--- src/rtl/pixel_compositor.sv ---
// Per-pixel layer compositor: priority colour select, blanking,
// per-frame collision report and frame-counted blink.
module pixel_compositor #(
  parameter int NUM_LAYERS = 4,
  parameter int RED_W = 3,
  parameter int GRN_W = 3,
  parameter int BLU_W = 2,
  parameter int COLOR_W = RED_W + GRN_W + BLU_W,
  parameter logic [NUM_LAYERS-1:0] COLL_MASK = NUM_LAYERS'(4'b0011),
  parameter int BLINK_FRAMES = 30
) (
  input  logic clk,
  input  logic rst,
  input  logic [NUM_LAYERS-1:0] layer_hit,
  input  logic [NUM_LAYERS*COLOR_W-1:0] layer_color,
  input  logic [NUM_LAYERS-1:0] blink_en,
  input  logic [COLOR_W-1:0] bg_color,
  input  logic [COLOR_W-1:0] idle_color,
  input  logic game,
  input  logic rgbactive,
  input  logic frame_start,
  output logic [RED_W-1:0] red,
  output logic [GRN_W-1:0] grn,
  output logic [BLU_W-1:0] blu,
  output logic collision,
  output logic blink_phase
);

  localparam int FCW = (BLINK_FRAMES > 1) ? $clog2(BLINK_FRAMES) : 1;
  localparam int PCW = $clog2(NUM_LAYERS + 1) + 1;
  localparam logic [FCW-1:0] FC_LAST = FCW'(BLINK_FRAMES - 1);

  logic [NUM_LAYERS-1:0] vis;
  logic [COLOR_W-1:0] sel;
  logic [COLOR_W-1:0] nxt;
  logic [COLOR_W-1:0] rgb_q;
  logic [PCW-1:0] pc;
  logic hit_now;
  logic coll_live;
  logic [FCW-1:0] frame_cnt;

  assign vis = layer_hit & ~(blink_en & {NUM_LAYERS{blink_phase}});

  // Walk from lowest priority up so the lowest visible index wins.
  always_comb begin
    sel = bg_color;
    for (int i = NUM_LAYERS - 1; i >= 0; i--) begin
      if (vis[i]) sel = layer_color[i*COLOR_W +: COLOR_W];
    end
  end

  always_comb begin
    nxt = '0;
    if (!rgbactive) nxt = '0;
    else if (!game) nxt = idle_color;
    else nxt = sel;
  end

  always_comb begin
    pc = '0;
    for (int i = 0; i < NUM_LAYERS; i++) begin
      pc = pc + PCW'(layer_hit[i] & COLL_MASK[i]);
    end
  end

  assign hit_now = rgbactive & game & (pc >= PCW'(2));

  always_ff @(posedge clk or posedge rst) begin
    if (rst) begin
      rgb_q <= '0;
    end else begin
      rgb_q <= nxt;
    end
  end

  // A hit on the frame_start cycle belongs to the frame just ended.
  always_ff @(posedge clk or posedge rst) begin
    if (rst) begin
      coll_live <= 1'b0;
      collision <= 1'b0;
    end else if (frame_start) begin
      collision <= coll_live | hit_now;
      coll_live <= 1'b0;
    end else begin
      coll_live <= coll_live | hit_now;
    end
  end

  always_ff @(posedge clk or posedge rst) begin
    if (rst) begin
      frame_cnt <= '0;
      blink_phase <= 1'b0;
    end else if (frame_start) begin
      if (frame_cnt == FC_LAST) begin
        frame_cnt <= '0;
        blink_phase <= ~blink_phase;
      end else begin
        frame_cnt <= frame_cnt + 1'b1;
      end
    end
  end

  assign red = rgb_q[COLOR_W-1 -: RED_W];
  assign grn = rgb_q[BLU_W +: GRN_W];
  assign blu = rgb_q[BLU_W-1:0];

endmodule

--- config.mk ---
export PLATFORM = ihp-sg13g2
export DESIGN_NAME = pixel_compositor
export DESIGN_NICKNAME = d
export VERILOG_FILES = /design/src/rtl/pixel_compositor.sv
export SDC_FILE = /design/constraint.sdc
export NUM_CORES = 1
export LEC_CHECK = 0
export BUFFER_PORTS_ARGS = -buffer_cell sg13g2_buf_4
export CAP_MARGIN = 20
export CORE_UTILIZATION = 35
export DETAILED_ROUTE_END_ITERATION = 8
export GPL_ROUTABILITY_DRIVEN = 0
export PLACE_DENSITY_LB_ADDON = 0.08
export SLEW_MARGIN = 20
export SYNTH_ARGS = -nofsm -noshare
export SYNTH_HDL_FRONTEND = slang
export SYNTH_SLANG_ARGS = --single-unit
--- constraint.sdc ---
create_clock -name clk -period 2 [get_ports clk]
set_input_delay 0.4 -clock clk [delete_from_list [all_inputs] [get_ports clk]]
set_output_delay 0.4 -clock clk [all_outputs]
set_load 0.05 [all_outputs]
# == Word level (Yosys, flattened, before mapping) ==
# Index checks and enable logic that the tools add are counted.
# op_classes
mul,0
n_div,0
shifts,0
n_lt_le_gt_ge,1
n_addsub,2
reduce_logical,1
muxes,8
eq_ne,1
n_bitwise,7
# op_table
op,count
$mux W8,6
$and A4 B4 Y4,2
$add A5 B1 Y5 const B,1
$eq A5 B5 Y1 const B,1
$mux W5,1
$not A4 Y4,1
$add A1 B1 Y2,1
$and A1 B1 Y1,2
$ge A2 B2 Y1 const B,1
$reduce_and A2 Y1,1
$mux W1,1
$not A1 Y1,1
$or A1 B1 Y1,1
# totals
rom_bits,0
input_bits,61
reg_bits,16
out_inout_bits,10
n_memories,0
ram_bits,0
latch_bits,0
word_cells,25

# == Longest topological paths before layout ==
# Gate-level depths: netlist (run 1).
# logic_depth
word_depth,9
mapped_depth,7
depth_no_buf,5

# == Worst setup path after synthesis (run 1) ==
# Ideal clock, no wire load.
# synth_path
kind,register to register
from,register blink_phase
to,register rgb_q[0]
setup_ps,117
period_less_slack_ps,1122
stages_incl_launch_ff,8
required_ps,1883
slack_ps,878
n_path_buf,2
t_arrival_ps,1006
path_cell_list,dfrbpq_1 buf_16 inv_8 o21ai_1 buf_4 a221oi_1 o21ai_1 a21o_1
# synth_via
elab_chain_cells,9
# synth_rtl
element,line,text
from (decl),26,output logic blink_phase
from (signal assigned),96,blink_phase <= ~blink_phase;
$and A4 B4 Y4 (*),42,assign vis = layer_hit & ~(blink_en & {NUM_LAYERS{blink_phase}});
$not A4 Y4 (*),42,
$and A4 B4 Y4 (*),42,
$mux W8 (3 in a row),48,if (vis[i]) sel = layer_color[i*COLOR_W +: COLOR_W];
$mux W8 (*),48,
$mux W8 (*),55,else if (!game) nxt = idle_color;
$mux W8 (*),54,if (!rgbactive) nxt = '0;
via nxt[0],35,logic [COLOR_W-1:0] nxt;
to (signal assigned),72,rgb_q <= nxt;
to (decl),36,logic [COLOR_W-1:0] rgb_q;
# The timed path passes the listed nets; every way through them passes the cells marked *.
# A chain may end at the register's enable or synchronous reset.

# == Worst setup path in the final report (run 1) ==
# Ends and elaborated chain as after synthesis.

==> run summary, run 1 <==
status: completed
Layout area overhead: 39.7%
max-fanout violation count: 0
Clock Tree Buf Depth: 2
Hold Path End: collision$_DFFE_PP0P_
routed len/inst: 23.4 um
Reg power frac: 0.546
clock network power share: 0.153
Syn. warnings: 1
initial antenna violation count: 0
Well Taps: 0
combinational share of power: 0.300
CP Max Fanout: 8
hold wc startpoint: collision$_DFFE_PP0P_
# diodes: 0
crit end category: register
Total GRT Usage: 0.0649
CP Launch Type: register
Clock Latency Late Sink: 0.18 ns
core region area: 7030 um2
RSZ-0062 raised after global routing: no
# Max-Cap Violations: 0
1st-iter DRT viols: 133
f_max: 0.831 GHz
period utilization: 0.602
Reg2Reg Setup Slack: 0.80 ns
Cell Area, Placed: 3470 um2
Initial Utilization: 0.361
vias in the first global route: 1,619
Top Ports: 71
Seq. cell area: 784 um2
final hold vios: 0
most frequent cell after synthesis: o21ai_1
Netlist cell types: 25
Tightest Pin Transition: 0.361 ns
WP data required: 2.07 ns
top post-synthesis cells by count: 30 x o21ai_1, 28 x nand2_1, 27 x a21oi_1, 16 x dfrbpq_1, 12 x nor2_1
#FFs+latches synth: 16
Worst R2R Start: blink_phase$_DFFE_PP0P_
Leak: 242 nW
chip height: 120 um
syn avg cell area: 12.7 um2
worst setup path class: register to register
detailed-route DRC error count: 0
Yosys top cell area share: 0.309
pin count of the biggest net entering global routing: 9
vias per inst: 5.57
Sw Share: 0.272
Root Buffer: buf_4
Pwr Density: 299 nW/um2
ANT nets after route: 0
FP Rows: 22
Die X: 120 um
Setup Skew: 0.000887 ns
worst ir drop on vdd: 3.77 mV
post-CTS resize count: 0
vias: 1,555
final core occ: 0.505
CTS sink cnt: 16
Max-slew headroom: 0.856
fin nets: 342
R2R depth: 5
Pint: 0.772 mW
die area: 14,400 um2
Clock Pin Slew Worst Setup and Hold Paths: 0.04 ns
Most used DFF post-synth: dfrbpq_1
H-tree depth: 2
first-pass GRT wire length: 10.2 mm
area of the mapped netlist: 2540 um2
HP Class: register to register
IO Port Bufs: 70
leading area contributor after synthesis: dfrbpq_1
r2r endpoint: rgb_q[0]$_DFF_PP0_
fraction of layout cells with a size suffix above 1: 0.280
sw power: 0.288 mW
filler instances: 432
net count after synthesis: 261
post-CTS setup buffers: 0
CTS Hold Buffers Added: 0
Final setup violation count: 0
area of the multi-input gates: 1490 um2
Post-DP HPWL: 5.66 mm
sequential-to-total area share from yosys stat: 0.309
setup_tns: 0 ns
cell count after synthesis: 200
ranking of synthesized cells by area: dfrbpq_1 31%, o21ai_1 11%, a21oi_1 9.6%
Crit path arrival time: 1.27 ns
total CTS buffers: 5
Routed WL: 6.54 mm
GRT overflow: 0
fin. max-slew vios: 0
drt pass-1 iters: 4
Hold Crit Depth: 2
post-route cell area: 3550 um2
Tmin final: 1.20 ns
CTS tree: done
## critical path, stage by stage (launching register included)
cell,delay [ns]
dfrbpq_1,0.27
inv_8,0.05
o21ai_1,0.31
a221oi_1,0.19
o21ai_1,0.15
a21o_1,0.13
## metal layers
layer	vias up	routed length (um)	GRT usage
Metal2	666	3450	0.163
Metal3	25	3000	0.103
Metal4	2	86	0
Metal5	-	1	0
Metal1	862	-	-
## flip-flops by register name (all words and copies together) (netlist names)
register,cells
rgb_q,8
frame_cnt,5
blink_phase,1
coll_live,1
collision,1
## how the worst max path moves through the flow
stage                                 start            endpoint  slack [ns]  depth (start not counted)
floorplan           blink_phase$_DFFE_PP0P_  rgb_q[0]$_DFF_PP0_        0.88                          7
global placement                blink_en[3]  rgb_q[0]$_DFF_PP0_        0.62                          6
detailed placement              blink_en[3]  rgb_q[0]$_DFF_PP0_        0.62                          6
CTS                 blink_phase$_DFFE_PP0P_  rgb_q[0]$_DFF_PP0_        0.77                          5
global route        blink_phase$_DFFE_PP0P_  rgb_q[7]$_DFF_PP0_        0.62                          5
finish              blink_phase$_DFFE_PP0P_  rgb_q[0]$_DFF_PP0_        0.80                          5
## cell families (layout without fill, tap and decap cells)
family	after synthesis	in the layout	share of synthesized area
simple gates	85	85	0.280
compound gates	74	74	0.294
buf+inv	23	102	0.105
flops	16	16	0.309
xor+xnor	2	2	0.0114
## layout make-up
cell class / count / area share
clock buffers: 5 / 0.0205
multi-input cells: 161 / 0.419
repair buffers: 84 / 0.315
flip-flops and latches: 16 / 0.221
inverters: 13 / 0.0240
## cells in the final DEF (no fill, tap or decap), drive strengths merged
master  count
xnor2       1
and3        1
nand4       3
o21ai      30
a21o        9
nand2      28
nand3       2
nor2       12
a221oi      8
buf        89
and2        8
inv        13
dfrbpq     16
a21oi      27
nor2b      11
xor2        1
nand2b     10
nor3       10
## power groups by stage
stage / combinational (mW) / sequential (mW) / clock, mW
final: 0.319 / 0.580 / 0.163
after global routing: 0.356 / 0.587 / 0.183
after CTS: 0.321 / 0.579 / 0.167
after detailed placement: 0.321 / 0.582 / 0
after global placement: 0.320 / 0.585 / 0
after floorplan: 0.180 / 0.602 / 0
## stage by stage
stage / worst slack [ns] / instances / power [mW] / hold slack [ns]
floorplan: 0.878 / 200 / 0.782 / 0.290
global placement: 0.617 / 274 / 0.905 / 0.291
detailed placement: 0.621 / 274 / 0.903 / 0.292
CTS: 0.773 / 279 / 1.07 / 0.303
global route: 0.619 / 279 / 1.13 / 0.325
finish: 0.797 / 279 / 1.06 / 0.301
(Power assumes the default switching activity.)
==> run 2, diff against run 1 <==
Clock period 2 ns to 1.23 ns, I/O delays scaled along.
==> run summary, run 2 (synthesis gave the netlist of run 1 again) <==
status: completed
max reg flops: 8
CTS tree: done
Max-slew headroom: 0.867
setup_tns: 0 ns
die area: 14,400 um2
f_max: 0.921 GHz
Metal4 GRT Util: 0
Well Taps: 0
max-fanout violation count: 0
initial antenna violation count: 0
Die X: 120 um
Pint: 1.26 mW
chip height: 120 um
final hold vios: 0
grt Metal3 use: 0.102
Layout area overhead: 41.0%
ANT nets after route: 0
total CTS buffers: 5
Total GRT Usage: 0.0653
1st-iter DRT viols: 58
HP Class: input port to register
post-CTS setup buffers: 0
drt pass-1 iters: 4
R2R depth: 6
WP data required: 1.30 ns
period utilization: 0.883
Largest regs: rgb_q: 8 flops, frame_cnt: 5 flops
Clock Latency Late Sink: 0.18 ns
RSZ-0062 raised after global routing: no
IO Port Bufs: 70
worst setup path class: register to register
H-tree depth: 2
post-route cell area: 3580 um2
most common cell after layout, fill and taps aside: buf_4
Pwr Density: 486 nW/um2
vias in the first global route: 1,654
Crit path arrival time: 1.15 ns
grt Metal2 use: 0.167
CTS sink cnt: 16
Top Ports: 71
Most flops, register: rgb_q
CP Max Fanout: 8
Hold Crit Depth: 3
Tightest Pin Transition: 0.332 ns
vias per inst: 5.44
CTS Hold Buffers Added: 0
Initial Utilization: 0.361
Setup Skew: 0.00303 ns
fin nets: 345
Root Buffer: buf_4
fin. max-slew vios: 0
combinational share of power: 0.307
Clock Tree Buf Depth: 2
Routed WL: 6.61 mm
detailed-route DRC error count: 0
pin count of the biggest net entering global routing: 9
vias: 1,533
most frequent cells in the layout: 75 x buf_4, 30 x o21ai_1, 28 x nand2_1, 27 x a21oi_1, 15 x dfrbpq_1
Tmin final: 1.09 ns
core region area: 7030 um2
Final setup violation count: 0
Post-DP HPWL: 5.69 mm
clock network power share: 0.149
GRT overflow: 0
# Max-Cap Violations: 0
# diodes: 0
Clock Pin Slew Worst Setup and Hold Paths: 0.04 ns
crit end category: register
Reg power frac: 0.544
filler instances: 455
CP Launch Type: register
Cell Area, Placed: 3500 um2
first-pass GRT wire length: 10.4 mm
FP Rows: 22
sw power: 0.476 mW
worst ir drop on vdd: 4.91 mV
Leak: 235 nW
gr busiest metal: Metal2
Sw Share: 0.273
routed len/inst: 23.4 um
fraction of layout cells with a size suffix above 1: 0.294
==> run 2: changes by cell type in the layout (fill, tap and decap cells not counted) <==
cell / delta
dfrbpq_1: -1
buf_1: -1
buf_2: +4
dfrbpq_2: +1
==> run 2: power by group through the flow <==
| stage | Clock [mW] | Combinational (mW) | Sequential [mW] |
|---|---|---|---|
| 2_1_floorplan | 0 | 0.293 | 0.979 |
| 3_3_place_gp | 0 | 0.532 | 0.949 |
| 3_5_place_dp | 0 | 0.537 | 0.950 |
| 4_1_cts | 0.271 | 0.538 | 0.945 |
| 5_1_grt | 0.290 | 0.593 | 0.957 |
| 6_report | 0.260 | 0.534 | 0.946 |
==> run 2: worst paths after layout <==
kind                                               from                  endpoint  slack [ns]
worst min register to register    collision$_DFFE_PP0P_     collision$_DFFE_PP0P_        0.31
min in group asynchronous                           rst   blink_phase$_DFFE_PP0P_        0.32
worst max-delay path            blink_phase$_DFFE_PP0P_        rgb_q[1]$_DFF_PP0_        0.14
worst min-delay path                        frame_start  frame_cnt[3]$_DFFE_PP0P_        0.26
worst max register to register  blink_phase$_DFFE_PP0P_        rgb_q[1]$_DFF_PP0_        0.14
max in group asynchronous                           rst  frame_cnt[0]$_DFFE_PP0P_        0.68
==> run 2: what timing repair did <==
| item | in CTS | in global routing |
|---|---|---|
| endpoints found under the setup margin | 0 | 1 |
| endpoints found under the hold margin | 0 | 0 |
| resized for setup | 0 | 1 |
==> run 2: area by class of cell <==
class	instances	area [um2]	share of cell area
multi-input cells	161	1490	0.416
clock buffers	5	72.6	0.0203
inverters	13	85.3	0.0238
repair buffers	87	1150	0.320
flip-flops and latches	16	786	0.220
==> run 2: metal layers <==
| layer | vias to the layer above | wire length [um] |
|---|---|---|
| Metal1 | 872 | - |
| Metal2 | 647 | 3640 |
| Metal3 | 14 | 2880 |
| Metal4 | 0 | 84 |
| Metal5 | - | 0 |
==> run 2: critical path: stages, from the launching register on <==
cell	delay [ns]
dfrbpq_2	0.22
inv_8	0.04
o21ai_1	0.07
buf_2	0.12
a221oi_1	0.23
o21ai_1	0.15
a21o_1	0.14
==> run 2: stage by stage <==
step            util  instances  power (mW)  setup slack, ns  hold WS (ns)
2_1_floorplan      -        200        1.27            0.108         0.290
3_3_place_gp   0.499        277        1.48           0.0957         0.294
3_5_place_dp   0.499        277        1.49           0.0795         0.301
4_1_cts        0.509        282        1.75            0.110         0.253
5_1_grt        0.509        282        1.84           0.0444         0.263
6_report       0.509        282        1.74            0.144         0.259
==> run 3, diff against run 2 <==
Settings changed: REMOVE_ABC_BUFFERS from default to 1.
==> run summary, run 3 (synthesis gave the netlist of run 1 again) <==
status: completed
Metal3 wire length: 2.75 mm
WP data required: 1.30 ns
Tmin final: 1.08 ns
Crit path arrival time: 1.15 ns
Root Buffer: buf_4
Post-DP HPWL: 5.58 mm
most frequent cells in the layout: 76 x buf_4, 30 x o21ai_1, 28 x nand2_1, 27 x a21oi_1, 15 x dfrbpq_1
vias in the first global route: 1,711
vias: 1,543
fraction of layout cells with a size suffix above 1: 0.289
f_max: 0.927 GHz
Clock Latency Late Sink: 0.18 ns
worst setup path class: register to register
ANT nets after route: 0
# Max-Cap Violations: 0
CTS Hold Buffers Added: 0
H-tree depth: 2
CTS tree: done
Total GRT Usage: 0.0662
GRT overflow: 0
most common cell after layout, fill and taps aside: buf_4
fin. max-slew vios: 0
die area: 14,400 um2
Metal4 routed WL: 80 um
Initial Utilization: 0.361
period utilization: 0.877
HP Class: input port to register
Max-slew headroom: 0.871
Place WS: 0.0855 ns
final hold vios: 0
pin count of the biggest net entering global routing: 9
Die X: 120 um
IO Port Bufs: 70
Pwr Density: 484 nW/um2
FP Rows: 22
Layout area overhead: 40.5%
initial antenna violation count: 0
first-pass GRT wire length: 10.5 mm
vias per inst: 5.51
Setup Skew: 0.00181 ns
total CTS buffers: 5
Clock Pin Slew Worst Setup and Hold Paths: 0.04 ns
chip height: 120 um
Largest regs: rgb_q: 8 flops, frame_cnt: 5 flops
Tightest Pin Transition: 0.324 ns
RSZ-0062 raised after global routing: no
final core occ: 0.507
Leak: 239 nW
1st-iter DRT viols: 95
Most flops, register: rgb_q
Routed WL: 6.40 mm
CTS sink cnt: 16
Well Taps: 0
crit end category: register
CP Launch Type: register
detailed-route DRC error count: 0
routed len/inst: 22.9 um
# diodes: 0
Final setup violation count: 0
CP Max Fanout: 8
worst ir drop on vdd: 4.67 mV
core region area: 7030 um2
Metal2 WL: 3.57 mm
drt pass-1 iters: 4
max-fanout violation count: 0
setup ws final: 0.151 ns
fin nets: 343
max reg flops: 8
Clock Tree Buf Depth: 2
worst hold margin: 0.252 ns
Top Ports: 71
[run 3: cell count changes in the layout (fill, tap and decap cells not counted)]
cell,previous run,this run
buf_2,4,1
buf_4,75,76
[run 3: timing repair]
item	4_1_cts	5_1_grt
setup buffers	0	0
resized for setup	0	1
setup endpoints to repair	0	3
[run 3: worst paths after layout]
check	start	to	slack (ns)	cells past startpoint
setup / recovery	blink_phase$_DFFE_PP0P_	rgb_q[6]$_DFF_PP0_	0.15	7
hold / removal	frame_start	frame_cnt[3]$_DFFE_PP0P_	0.25	3
setup reg to reg	blink_phase$_DFFE_PP0P_	rgb_q[6]$_DFF_PP0_	0.15	7
hold reg to reg	collision$_DFFE_PP0P_	collision$_DFFE_PP0P_	0.30	2
max in group asynchronous	rst	rgb_q[6]$_DFF_PP0_	0.64	3
min in group asynchronous	rst	rgb_q[3]$_DFF_PP0_	0.30	2
[run 3: worst max-delay path: stages, from the launching register on]
cell and delay, ns:
dfrbpq_2 0.23, inv_8 0.04, buf_1 0.13, buf_1 0.17
o21ai_1 0.07, nand2_1 0.07, o21ai_1 0.13, a21o_1 0.13
[run 3: final cells by class]
cell class / instances / area (um2)
fill: 438 / 3460
timing repair buffer: 85 / 1130
inverter: 13 / 85.3
clock buffer: 5 / 72.6
sequential: 16 / 786
multi-input combinational: 161 / 1490
[run 3: report_power, final]
part,switching (mW),internal (mW)
combinational,0.263,0.257
sequential,0.0890,0.854
clock,0.114,0.149
[run 3: metal layers]
| layer | share of wire | up-vias | global-route usage |
|---|---|---|---|
| Metal1 | - | 863 | - |
| Metal2 | 0.56 | 664 | 0.172 |
| Metal3 | 0.43 | 16 | 0.101 |
| Metal4 | 0.013 | 0 | 0 |
| Metal5 | 0 | - | 0 |
[run 3: per-stage QoR]
stage / setup TNS, ns / cell area (um2) / power, mW / std cells
2_1_floorplan: -0.257 / 2360 / 1.22 / 190
3_3_place_gp: 0 / 3490 / 1.47 / 275
5_1_grt: 0 / 3570 / 1.84 / 280
3_5_place_dp: 0 / 3490 / 1.48 / 275
6_report: 0 / 3570 / 1.73 / 280
4_1_cts: 0 / 3560 / 1.74 / 280
